## src/rtl/xm23_pkg.sv

```systemverilog
// Shared definitions for the XM23 execute/writeback datapath.
package xm23_pkg;

    // ALU operation class as seen by the flag logic; encoding 3'd7 is unused
    // and is treated like CLS_NONE by consumers.
    typedef enum logic [2:0] {
        CLS_ADD   = 3'd0,
        CLS_ADDC  = 3'd1,
        CLS_SUB   = 3'd2,
        CLS_SUBC  = 3'd3,
        CLS_DADD  = 3'd4,
        CLS_LOGIC = 3'd5,
        CLS_NONE  = 3'd6
    } alu_class_t;

    // PSW bit positions within the {V,N,Z,C} vector.
    localparam int unsigned PSW_C = 0;
    localparam int unsigned PSW_Z = 1;
    localparam int unsigned PSW_N = 2;
    localparam int unsigned PSW_V = 3;

endpackage

```

## src/rtl/psw_wb_stage_bcd_carry.sv

```systemverilog
// Decimal carry-out of a packed-BCD addition, byte (2 digits) or word width.
module bcd_carry #(
    parameter int W = 16
) (
    input  logic [W-1:0] a,
    input  logic [W-1:0] b,
    input  logic         cin,
    input  logic         byte_mode,
    output logic         carry
);

    localparam int unsigned NIB = W / 4;

    logic [NIB:0] c;
    logic [4:0]   digit_sum;

    // Ripple a decimal carry through each digit: a digit sum above 9 carries.
    always_comb begin
        c         = '0;
        c[0]      = cin;
        digit_sum = '0;
        for (int unsigned i = 0; i < NIB; i++) begin
            digit_sum = {1'b0, a[4*i +: 4]} + {1'b0, b[4*i +: 4]} + {4'b0, c[i]};
            c[i+1]    = (digit_sum > 5'd9);
        end
    end

    assign carry = byte_mode ? c[2] : c[NIB];

endmodule

```

## src/rtl/psw_wb_stage.sv

```systemverilog
// Writeback stage: registers the ALU result for register writeback and
// maintains the processor status word {V,N,Z,C}.
module psw_wb_stage
    import xm23_pkg::*;
#(
    parameter int W = 16
) (
    input  logic         clk,
    input  logic         rst,
    input  logic [W-1:0] a,
    input  logic [W-1:0] b,
    input  logic [W-1:0] alu_result,
    input  logic         enable_psw_msk,
    input  logic [2:0]   op_class,
    input  logic         byte_mode,
    input  logic [2:0]   dst,
    input  logic         wb_en,
    input  logic         in_valid,
    input  logic         stall,
    input  logic         flush,
    input  logic [3:0]   setcc,
    input  logic [3:0]   clrcc,
    output logic         carry_out,
    output logic [3:0]   psw,
    output logic         wb_valid,
    output logic         wb_we,
    output logic         wb_byte,
    output logic [2:0]   wb_dst,
    output logic [W-1:0] wb_data
);

    alu_class_t   cls;
    logic         cap;
    logic [W-1:0] mask;
    logic [W-1:0] b_eff;
    logic         cin;
    logic [W:0]   sum;
    logic         bin_carry;
    logic         dec_carry;
    logic         sign_a;
    logic         sign_b;
    logic         sign_r;
    logic         z_flag;
    logic [3:0]   alu_psw;
    logic [3:0]   psw_next;

    assign cls       = alu_class_t'(op_class);
    assign cap       = in_valid & ~stall & ~flush;
    assign carry_out = psw[PSW_C];

    // Operand conditioning and binary carry out of the active msb.
    always_comb begin
        mask      = byte_mode ? {{(W-8){1'b0}}, 8'hFF} : '1;
        b_eff     = (cls == CLS_SUB || cls == CLS_SUBC) ? ~b : b;
        case (cls)
            CLS_ADD: cin = 1'b0;
            CLS_SUB: cin = 1'b1;
            default: cin = psw[PSW_C];
        endcase
        sum       = {1'b0, a & mask} + {1'b0, b_eff & mask} + {{W{1'b0}}, cin};
        bin_carry = byte_mode ? sum[8] : sum[W];
        sign_a    = byte_mode ? a[7] : a[W-1];
        sign_b    = byte_mode ? b_eff[7] : b_eff[W-1];
        sign_r    = byte_mode ? alu_result[7] : alu_result[W-1];
        z_flag    = ((alu_result & mask) == '0);
    end

    bcd_carry #(.W(W)) u_bcd_carry (
        .a         (a),
        .b         (b),
        .cin       (psw[PSW_C]),
        .byte_mode (byte_mode),
        .carry     (dec_carry)
    );

    // ALU flag update for captured instructions, then explicit clear/set masks.
    always_comb begin
        alu_psw = psw;
        if (cap && enable_psw_msk) begin
            case (cls)
                CLS_ADD, CLS_ADDC, CLS_SUB, CLS_SUBC: begin
                    alu_psw[PSW_Z] = z_flag;
                    alu_psw[PSW_N] = sign_r;
                    alu_psw[PSW_C] = bin_carry;
                    alu_psw[PSW_V] = (sign_a == sign_b) && (sign_r != sign_a);
                end
                CLS_DADD: begin
                    alu_psw[PSW_Z] = z_flag;
                    alu_psw[PSW_N] = sign_r;
                    alu_psw[PSW_C] = dec_carry;
                end
                CLS_LOGIC: begin
                    alu_psw[PSW_Z] = z_flag;
                    alu_psw[PSW_N] = sign_r;
                end
                default: ;
            endcase
        end
        psw_next = (alu_psw & ~clrcc) | setcc;
    end

    // Stage registers: flush kills, stall holds, otherwise capture or bubble.
    always_ff @(posedge clk or posedge rst) begin
        if (rst) begin
            psw      <= '0;
            wb_valid <= 1'b0;
            wb_we    <= 1'b0;
            wb_byte  <= 1'b0;
            wb_dst   <= '0;
            wb_data  <= '0;
        end else begin
            psw <= psw_next;
            if (flush) begin
                wb_valid <= 1'b0;
                wb_we    <= 1'b0;
            end else if (!stall) begin
                if (in_valid) begin
                    wb_valid <= 1'b1;
                    wb_we    <= wb_en;
                    wb_data  <= alu_result;
                    wb_dst   <= dst;
                    wb_byte  <= byte_mode;
                end else begin
                    wb_valid <= 1'b0;
                    wb_we    <= 1'b0;
                end
            end
        end
    end

endmodule

```

## config.mk

```make
export PLATFORM = asap7
export DESIGN_NAME = psw_wb_stage
export DESIGN_NICKNAME = d
export VERILOG_FILES = /design/src/rtl/xm23_pkg.sv /design/src/rtl/psw_wb_stage_bcd_carry.sv /design/src/rtl/psw_wb_stage.sv
export SDC_FILE = /design/constraint.sdc
export NUM_CORES = 1
export LEC_CHECK = 0
export ABC_AREA = 0
export BUFFER_PORTS_ARGS = -buffer_cell BUFx4_ASAP7_75t_R
export CORE_UTILIZATION = 43
export CORNER = WC
export DETAILED_ROUTE_END_ITERATION = 16
export PLACE_DENSITY = 0.76
export REMOVE_ABC_BUFFERS = 1
export SETUP_SLACK_MARGIN = 15.0
export SYNTH_ARGS = -nofsm -noshare
export SYNTH_HDL_FRONTEND = slang
export SYNTH_SLANG_ARGS = --single-unit
```

## constraint.sdc

```tcl
# times in ps, capacitances in fF
create_clock -name clk -period 2650 [get_ports clk]
set_clock_uncertainty 5 [all_clocks]
set_input_delay 265 -clock clk [delete_from_list [all_inputs] [get_ports clk]]
set_output_delay 265 -clock clk [all_outputs]
set_load 2 [all_outputs]
```

## Word-level counts from Yosys, hierarchy flattened

Cells that the tools add are included.

| operators by class | value |
|---|---|
| add/subtract/negate cells | 10 |
| magnitude comparators | 4 |
| equal/unequal tests | 8 |
| mux-type cells | 18 |
| bitwise gates (word level) | 11 |
| reduce and logical (&&, ||, !) cells | 8 |

Operator list:

| operator | count |
|---|---|
| AND 16 bit | 3 |
| two-way mux 16 bit | 2 |
| adder 4 x 4 -> 5 bit | 4 |
| adder 5 x 1 -> 5 bit | 4 |
| > comparator 5 x 4 -> 1 bit, second input constant | 4 |
| adder 16 x 16 -> 17 bit | 1 |
| adder 17 x 1 -> 17 bit | 1 |
| logical NOT 16 bit | 1 |
| NOT 16 bit | 1 |
| two-way mux 1 bit | 12 |
| equality test 3 x 2 -> 1 bit, second input constant | 2 |
| equality test 3 bit, second input constant | 2 |
| OR reduction 6 bit | 1 |
| AND 4 bit | 1 |
| two-way mux 4 bit | 1 |
| NOT 4 bit | 1 |
| bitwise OR 4 bit | 1 |
| one-hot mux 1 bit (2 select lines) | 2 |
| OR reduction 4 bit | 1 |
| equality test 3 x 1 -> 1 bit, second input constant | 1 |
| logical NOT 3 bit | 1 |
| AND reduction 3 bit | 1 |
| AND 1 bit | 2 |
| logical AND 1 bit | 2 |
| 6 further kinds | 7 |

| storage, ports and cells | value |
|---|---|
| flip-flop bits (word level) | 26 |
| input bits | 70 |
| output and inout bits | 27 |
| logic and storage cells | 65 |

## Logic depth before layout (Yosys ltp)

Gate-level depths: netlist of run 1.

| depth | value |
|---|---|
| depth after elaboration | 14 |
| gate-level depth with buffers | 25 |

## By module

Synthesis of run 1 repeated with hierarchy kept, for this count alone.

| second synthesis, totals | value |
|---|---|
| cells, all modules | 308 |
| area, all modules | 37.937 um^2 |

By module, submodules not included:

| module | times used | cells an instance | area each (um^2) | sequential area each (um^2) |
|---|---|---|---|---|
| psw_wb_stage | 1 | 250 | 31.478 | 9.856 |
| bcd_carry | 1 | 58 | 6.459 | 0.000 |

## Worst setup path before layout of run 1

Ideal clock, no wire load.

| timing | value |
|---|---|
| path type | input-to-reg |
| start | input a[3] |
| end | register psw[0] |
| setup time | 35.7 ps |
| arrival | 1304.1 ps |
| required time | 2609.3 ps |
| setup slack | 1305.2 ps |
| stages on the path | 24 |
| path buffers | 1 |
| path through | OR2x2 -> AO221x1 -> OR3x1 -> OA211x2 -> INVx1 -> FAx1 -> AO21x1 -> OA21x2 -> AO22x1 -> AO21x1 -> MAJx2 -> INVx1 -> FAx1 -> NOR2x1 -> OR4x1 -> AO21x1 -> AO32x1 -> BUFx2 -> FAx1 -> XNOR2x2 -> AO222x2 -> AO31x2 -> OAI21x1 -> AO221x1 |

| between the ends | value |
|---|---|
| longest elaborated chain between the ends | 14 |

Ends and longest elaborated chain:

| what | line | text |
|---|---|---|
| start: declaration | psw_wb_stage.sv:10 | `input logic [W-1:0] a,` |
| adder 4 x 4 -> 5 bit | psw_wb_stage_bcd_carry.sv:23 | `digit_sum = {1'b0, a[4*i +: 4]} + {1'b0, b[4*i +: 4]} + {4'b0, c[i]};` |
| adder 5 x 1 -> 5 bit | psw_wb_stage_bcd_carry.sv:23 |  |
| > comparator 5 x 4 -> 1 bit | psw_wb_stage_bcd_carry.sv:24 | `c[i+1] = (digit_sum > 5'd9);` |
| adder 5 x 1 -> 5 bit | psw_wb_stage_bcd_carry.sv:23 |  |
| > comparator 5 x 4 -> 1 bit | psw_wb_stage_bcd_carry.sv:24 |  |
| adder 5 x 1 -> 5 bit | psw_wb_stage_bcd_carry.sv:23 |  |
| > comparator 5 x 4 -> 1 bit | psw_wb_stage_bcd_carry.sv:24 |  |
| adder 5 x 1 -> 5 bit | psw_wb_stage_bcd_carry.sv:23 |  |
| > comparator 5 x 4 -> 1 bit | psw_wb_stage_bcd_carry.sv:24 |  |
| two-way mux 1 bit | psw_wb_stage_bcd_carry.sv:28 | `assign carry = byte_mode ? c[2] : c[NIB];` |
| one-hot mux 1 bit (2 select lines) * | psw_wb_stage.sv:80 | `case (cls)` |
| two-way mux 4 bit * | psw_wb_stage.sv:79 | `if (cap && enable_psw_msk) begin` |
| AND 4 bit * | psw_wb_stage.sv:99 | `psw_next = (alu_psw & ~clrcc) \| setcc;` |
| bitwise OR 4 bit * | psw_wb_stage.sv:99 |  |
| net psw_next[0] | psw_wb_stage.sv:45 | `logic [3:0] psw_next;` |
| end signal: assignment | psw_wb_stage.sv:112 | `psw <= psw_next;` |
| end: declaration | psw_wb_stage.sv:24 | `output logic [3:0] psw,` |

The timed path passes the listed nets; every way through them passes the cells marked *.
A chain may end at the register's enable or synchronous reset.

## Final worst setup path of run 1

| timing | value |
|---|---|
| start | input b[1] |
| end | register psw[0] |

| between the ends | value |
|---|---|
| longest elaborated chain between the ends | 14 |

Ends and longest elaborated chain:

| what | line | text |
|---|---|---|
| start: declaration | psw_wb_stage.sv:11 | `input logic [W-1:0] b,` |
| adder 4 x 4 -> 5 bit | psw_wb_stage_bcd_carry.sv:23 |  |
| adder 5 x 1 -> 5 bit | psw_wb_stage_bcd_carry.sv:23 |  |
| > comparator 5 x 4 -> 1 bit | psw_wb_stage_bcd_carry.sv:24 |  |
| adder 5 x 1 -> 5 bit | psw_wb_stage_bcd_carry.sv:23 |  |
| > comparator 5 x 4 -> 1 bit | psw_wb_stage_bcd_carry.sv:24 |  |
| adder 5 x 1 -> 5 bit | psw_wb_stage_bcd_carry.sv:23 |  |
| > comparator 5 x 4 -> 1 bit | psw_wb_stage_bcd_carry.sv:24 |  |
| adder 5 x 1 -> 5 bit | psw_wb_stage_bcd_carry.sv:23 |  |
| > comparator 5 x 4 -> 1 bit | psw_wb_stage_bcd_carry.sv:24 |  |
| two-way mux 1 bit | psw_wb_stage_bcd_carry.sv:28 |  |
| one-hot mux 1 bit (2 select lines) * | psw_wb_stage.sv:80 |  |
| two-way mux 4 bit * | psw_wb_stage.sv:79 |  |
| AND 4 bit * | psw_wb_stage.sv:99 |  |
| bitwise OR 4 bit * | psw_wb_stage.sv:99 |  |
| net psw_next[0] | psw_wb_stage.sv:45 |  |

Marked as above.

==> summary.md, run 1 <==
| Metric | Value |
|---|---|
| Core Area | `~90 um2` |
| Gpl congestion | `~0.55` |
| Overflow after GRT | `0` |
| Synth top cells by count | `INVx1 (59), OR2x2 (35), OA21x2 (31)` |
| Cts hold-fix bufs | `0` |
| Vias in the first global route | `between 3000 and 4000` |
| Util after Layout | `between 50% and 60%` |
| Largest net degree at the start of global routing | `27` |
| Final Power | `32.82 uW` |
| # IOs | `97` |
| Pwr dens | `633.5 nW/um2` |
| Fin nets | `523` |
| Iter 0 DRT Violations | `between 70 and 80` |
| Post-synthesis sequential area ratio | `25.09%` |
| CTS tree | `built` |
| Largest area contributor in the netlist | `DFFASRHQNx1` |
| Worst slack, placed | `approximately 1200 ps` |
| Mapped Cells | `333` |
| DP HPWL | `726.1 um` |
| Rel. slew slack | `~23%` |
| Root buffer cell | `BUFx2` |
| Worst endpoint data arrival time | `1382 ps` |
| Diodes inserted | `0` |
| Min-Delay Path Class | `register to register` |
| First-pass GRT wire length | `1436 um` |
| Clock latency on the worst-skew pair | `between 70 and 80 ps` |
| Synth top area share | `25.09%` |
| Max Cap Viol | `0` |
| Starting density of the core | `43.73%` |
| Area grow syn2layout | `31.92%` |
| VDD IR max | `around 0.23 mV` |
| CP Class | `primary input to register` |
| Setup TNS | `0 ps` |
| Worst-Margin Slew | `247.6 ps` |
| Clk sink count | `26` |
| Vias | `~3400` |
| 1st-pass router iterations | `3` |
| Worst R2R Setup Slack | `about 1400 ps` |
| Status | `completed` |
| Max-slew violations | `0` |
| Syn Area/Cell | `0.1180 um2` |
| Setup Viol. Count Final | `0` |
| Row count | `35` |
| Crit end category | `register` |
| Post-CTS setup buffer count | `0` |
| Fin crit share | `50.50%` |
| Synth area leaders | `DFFASRHQNx1 (25%), OA21x2 (8.1%), OR2x2 (7.8%)` |
| Clock input transition at the sequential cells of the worst setup and hold paths | `around 67 ps` |
| Worst path required time | `2694 ps` |
| Port bufs | `96` |
| Post-route setup slack | `1312 ps` |
| Startpoint types | `primary input` |
| DRT antenna net count | `0` |
| Post-synth top flop | `DFFASRHQNx1` |
| RSZ-0062 raised after global routing | `no` |
| Die area | `133.6 um2` |
| Fmax achieved | `0.7473 GHz` |
| Die width | `11.56 um` |
| Avg WL per Cell | `1.692 um` |
| Most frequent cell after synthesis | `INVx1` |
| Layout cell share with drive strength beyond 1 | `between 50% and 60%` |
| Synth warn | `1` |
| Flops & latches, synth | `26` |
| Final min period | `1338 ps` |
| Via density | `6.493` |
| WL final | `878 um` |
| Die Ht | `11.56 um` |
| Asr flop ratio synth | `between 90% and 100%` |
| Netlist cell types | `37` |
| Maximum fanout along the worst path | `6` |
| P_leak | `0.5502 uW` |
| H-tree levels | `1` |
| DRC Markers | `0` |
| Num CTS Buffers | `3` |
| Total GRT Usage | `under 10%` |
| CTS-repair resized insts | `0` |
| Cell area after synthesis | `39.28 um2` |
| Fin. Hold Viols | `0` |
| Max Root-Sink Buffers | `2` |
-- metrics by stage --
| step | hold WS (ps) | cell area (um2) | std cells |
|---|---|---|---|
| 2_1_floorplan | 94.69 | 39.44 | 347 |
| 3_3_place_gp | 100.2 | 51.42 | 515 |
| 3_5_place_dp | 99.97 | 51.42 | 515 |
| 4_1_cts | 97.94 | 51.82 | 519 |
| 5_1_grt | 100.5 | 51.82 | 519 |
| 6_report | 98.03 | 51.82 | 519 |
-- final timing paths --
check	start	endpoint	cells after the start
max in group asynchronous	rst	wb_data[10]	3
min	wb_data[5]	wb_data[5]	2
max	b[1]	psw[0]	24
min reg2reg	wb_data[5]	wb_data[5]	2
max reg2reg	psw[0]	psw[0]	23
min in group asynchronous	rst	wb_dst[1]	3
-- where the power goes --
part	switching, uW	total, uW	internal, uW
clock	2.63	4.55	1.91
sequential	0.406	10.1	9.59
combinational	7.59	18.2	10.1
total	10.6	32.8	21.6
-- layout make-up --
cell class / instances / area, um2
Sequential cell: 26 / 9.856
Fill cell: 515 / 38.00
Clock buffer: 4 / 0.3937
Tie cell: 26 / 1.137
Inverter: 60 / 2.654
Timing Repair Buffer: 98 / 9.944
Multi-Input combinational cell: 235 / 25.79
Tap cell: 70 / 2.041
-- per-layer routing --
| metal | wire length [um] | share of wire, % | GRT usage [%] | vias to the layer above |
|---|---|---|---|---|
| M5 | 44 | 5.0 | 2.709 | 0 |
| M2 | 347 | 40 | 18.95 | 1802 |
| M6 | 0 | 0 | 0 | 0 |
| M7 | 0 | 0 | 0 | - |
| M1 | - | - | - | 1320 |
| M4 | 69 | 7.9 | 1.427 | 53 |
| M3 | 416 | 47 | 15.45 | 195 |
-- critical path, stage by stage --
cell and delay, ps:
BUFx4 41, OR2x2 37, AO221x1 46, OR3x1 44, OA211x2 60, INVx1 22
FAx1 80, AO21x1 44, OA21x2 36, AO22x1 38, AO21x1 51, MAJx2 49
INVx1 19, FAx1 80, NOR2x1 34, OR4x1 58, AO21x1 46, AO32x1 54
FAx1 52, XNOR2x2 70, AO222x2 66, AO31x2 33, OAI21x1 16, AO221x1 37
-- sequential cells by signal (all words and copies together) (netlist names) --
register	cells
wb_byte	1
wb_we	1
wb_data	16
psw	4
wb_valid	1
wb_dst	3
-- cell usage in the layout, fill, tap and decap left out, drive strengths merged, types with 4 or more instances in the layout --
| cell | instances |
|---|---|
| NOR2 | 7 |
| TIEHI | 26 |
| OAI21 | 5 |
| NAND2 | 11 |
| OR3 | 7 |
| BUF | 102 |
| MAJ | 16 |
| AND3 | 9 |
| DFFASRHQN | 26 |
| OA22 | 4 |
| OA21 | 31 |
| OR4 | 4 |
| AO221 | 4 |
| OR2 | 35 |
| XNOR2 | 13 |
| OA211 | 13 |
| XOR2 | 8 |
| INV | 60 |
| AND2 | 17 |
| AO21 | 27 |
-- kinds of logic (layout without fill, tap and decap cells) --
| family | after synthesis | in the layout | synth area share (%) |
|---|---|---|---|
| other cells | 1 | 26 | 0.1114 |
| compound gates | 97 | 97 | 27.36 |
| flops | 26 | 26 | 25.09 |
| buf+inv | 71 | 162 | 9.131 |
| xor+xnor | 21 | 21 | 8.612 |
| simple gates | 98 | 98 | 22.79 |
| fa+ha+maj | 19 | 19 | 6.904 |
No activity file was read; power rests on OpenSTA's default activity.
==> inputs of run 2 (changes only) <==
==> constraint.sdc (replaced) <==
# times in ps, capacitances in fF
create_clock -name clk -period 1250 [get_ports clk]
set_clock_uncertainty 5 [all_clocks]
set_input_delay 125 -clock clk [delete_from_list [all_inputs] [get_ports clk]]
set_output_delay 125 -clock clk [all_outputs]
set_load 2 [all_outputs]
==> run 2 against run 1 <==
Effect of this change: power grew 110%; register-to-register slack got worse by 1400 ps; worst hold slack worse by 47 ps; core utilization grew 0.21 points; design area grew 0.37%; sequential share of layout area shrank 0.069 points; critical path type is now register to register; critical endpoint unchanged.
==> summary.md, run 2 (synthesis gave the netlist of run 1 again) <==
| Metric | Value |
|---|---|
| Max reg flops | `16 (unchanged)` |
| Num CTS Buffers | `3 (unchanged)` |
| RSZ-0062 raised after global routing | `no (unchanged)` |
| Root buffer cell | `BUFx2 (unchanged)` |
| Share of power burned in registers | `31.4% (was 30.7%)` |
| CP bufs+invs | `3 (unchanged)` |
| Fin nets | `527 (was 523)` |
| # IOs | `97 (unchanged)` |
| Crit end category | `register (unchanged)` |
| CTS tree | `built (unchanged)` |
| Avg WL per Cell | `1.704 um (was 1.692 um)` |
| Pwr dens | `1303 nW/um2 (was 633.5 nW/um2)` |
| CTS-repair resized insts | `0 (unchanged)` |
| Clock input transition at the sequential cells of the worst setup and hold paths | `72 ps (was 67 ps)` |
| Setup Viol. Count Final | `0 (unchanged)` |
| Crit-path max cell delay | `114 ps (was 80 ps)` |
| Worst path cell trace | `INVx1, MAJx2, OR3x1, OA211x2, INVx1, FAx1, AO21x1, OA21x2, AO22x1, AO21x1, MAJx2, INVx1, FAx1, NOR2x1, OR4x1, AO21x1, AO32x1, FAx1, XNOR2x2, AO222x2, AO31x2, OAI21x1, AO221x1 (was BUFx4, OR2x2, AO221x1, OR3x1, OA211x2, INVx1, FAx1, AO21x1, OA21x2, AO22x1, AO21x1, MAJx2, INVx1, FAx1, NOR2x1, OR4x1, AO21x1, AO32x1, FAx1, XNOR2x2, AO222x2, AO31x2, OAI21x1, AO221x1)` |
| Via density | `6.423 (was 6.493)` |
| DRT antenna net count | `0 (unchanged)` |
| Startpoint types | `register (was primary input)` |
| Fin. Hold Viols | `0 (unchanged)` |
| Worst path required time | `1301 ps (was 2694 ps)` |
| Top Family by Delay on Critical Path | `compound AO/OA/AOI/OAI gates (unchanged)` |
| Post-route setup slack | `63.36 ps (was 1312 ps)` |
| Vias in the first global route | `3221 (was 3195)` |
| Worst endpoint data arrival time | `1237 ps (was 1382 ps)` |
| Fmax achieved | `about 0.84 GHz` |
| Post-CTS setup buffer count | `0 (unchanged)` |
| Maximum fanout along the worst path | `4 (was 6)` |
| Rel. slew slack | `23.73% (was 22.64%)` |
| Iter 0 DRT Violations | `74 (was 73)` |
| Max Cap Viol | `0 (unchanged)` |
| Area grow syn2layout | `32.40% (was 31.92%)` |
| Largest net degree at the start of global routing | `27 (unchanged)` |
| Overflow after GRT | `0 (unchanged)` |
| CP Class | `register to register (was primary input to register)` |
| Vias | `3359 (was 3370)` |
| Diodes inserted | `0 (unchanged)` |
| VDD IR max | `0.6170 mV (was 0.2269 mV)` |
| Most common cell after layout, fill and taps aside | `BUFx4 (unchanged)` |
| Worst-Margin Slew | `244.1 ps (was 247.6 ps)` |
| Port bufs | `96 (unchanged)` |
| Switching part of the total | `33.79% (was 32.38%)` |
| Tightest hold margin | `50.59 ps (was 98.03 ps)` |
| Max-slew violations | `0 (unchanged)` |
| Die width | `11.56 um (unchanged)` |
| Clk sink count | `26 (unchanged)` |
| Die area | `133.6 um2 (unchanged)` |
| First-pass GRT wire length | `1458 um (was 1436 um)` |
| Most frequent cells in the layout | `BUFx4 (96), INVx1 (59), OR2x2 (35) (unchanged)` |
| Int Power | `44.31 uW (was 21.64 uW)` |
| Status | `completed (unchanged)` |
| Clock network power share | `11.9% (was 13.9%)` |
| Row count | `35 (unchanged)` |
| Slowest CP cell | `DFFASRHQNx1 (was FAx1)` |
| Gpl congestion | `0.5479 (was 0.5505)` |
| Fin crit share | `94.93%` |
| P_leak | `0.5523 uW (was 0.5502 uW)` |
| Setup TNS | `0 ps (unchanged)` |
| DRC Markers | `0 (unchanged)` |
| Core Area | `89.81 um2 (unchanged)` |
| Comb pwr share | `56.7% (was 55.5%)` |
| DP HPWL | `737.7 um (was 726.1 um)` |
| Switch Pwr | `22.90 uW (was 10.63 uW)` |
| Min-Delay Path Class | `primary input to register (was register to register)` |
| Starting density of the core | `43.73% (unchanged)` |
| WL final | `891 um (was 878 um)` |
| 1st-pass router iterations | `3 (unchanged)` |
| Cts hold-fix bufs | `0 (unchanged)` |
| H-tree levels | `1 (unchanged)` |
| Worst slack, placed | `-3.951 ps (was 1231 ps)` |
| Max Root-Sink Buffers | `2 (unchanged)` |
| Placed Area | `51.64 um2 (was 51.42 um2)` |
| Clock latency on the worst-skew pair | `73 ps (was 74 ps)` |
| Final Cell Area | `52.01 um2 (was 51.82 um2)` |
| Total GRT Usage | `8.050% (was 7.897%)` |
| Die Ht | `11.56 um (unchanged)` |
| Layout cell share with drive strength beyond 1 | `54.75% (was 54.34%)` |
| Top reg by flops | `wb_data (unchanged)` |
| Final min period | `1187 ps` |
| Largest registers | `wb_data x16, psw x4, wb_dst x3 (unchanged)` |
[run 2: final cells by class]
class | count | area (um2)
fillers | 505 | 37.81
multi-input cells | 235 | 25.79
repair buffers | 102 | 10.24
flip-flops and latches | 26 | 9.856
inverters | 60 | 2.654
well taps | 70 | 2.041
tie cells | 26 | 1.137
clock buffers | 3 | 0.2187
clock inverters | 1 | 0.07290
[run 2: per-stage QoR]
| step | total power (uW) | cells | util, % |
|---|---|---|---|
| floorplan | 45.89 | 347 | - |
| CTS | 67.86 | 522 | 57.82 |
| finish | 67.77 | 523 | 57.91 |
| detailed placement | 60.14 | 518 | 57.50 |
| global route | 70.36 | 523 | 57.91 |
| global placement | 59.76 | 518 | 57.50 |
[run 2: worst paths after layout]
| path | startpoint | end | slack [ps] | cells after the start |
|---|---|---|---|---|
| worst min-delay path | flush | wb_valid | 51 | 2 |
| worst min register to register | wb_dst[2] | wb_dst[2] | 98 | 2 |
| worst max-delay path | psw[0] | psw[0] | 63 | 23 |
| max in group asynchronous | rst | wb_data[12] | 1078 | 3 |
| worst max register to register | psw[0] | psw[0] | 63 | 23 |
| min in group asynchronous | rst | wb_valid | 108 | 3 |
[run 2: metal layers]
metal / part of all wire [%] / routed length, um / GRT usage, %
M2: 38 / 342 / 19.13
M3: 48 / 425 / 15.86
M4: 8.9 / 79 / 1.754
M5: 4.8 / 43 / 2.525
M6: 0 / 0 / 0
M7: 0 / 0 / 0
[run 2: power by group through the flow]
| stage | clock [uW] | sequential [uW] | combinational, uW |
|---|---|---|---|
| 2_1_floorplan | 0 | 21.7 | 24.2 |
| 3_3_place_gp | 0 | 21.8 | 38.0 |
| 3_5_place_dp | 0 | 21.8 | 38.3 |
| 4_1_cts | 8.12 | 21.3 | 38.4 |
| 5_1_grt | 8.69 | 21.4 | 40.3 |
| 6_report | 8.04 | 21.3 | 38.4 |
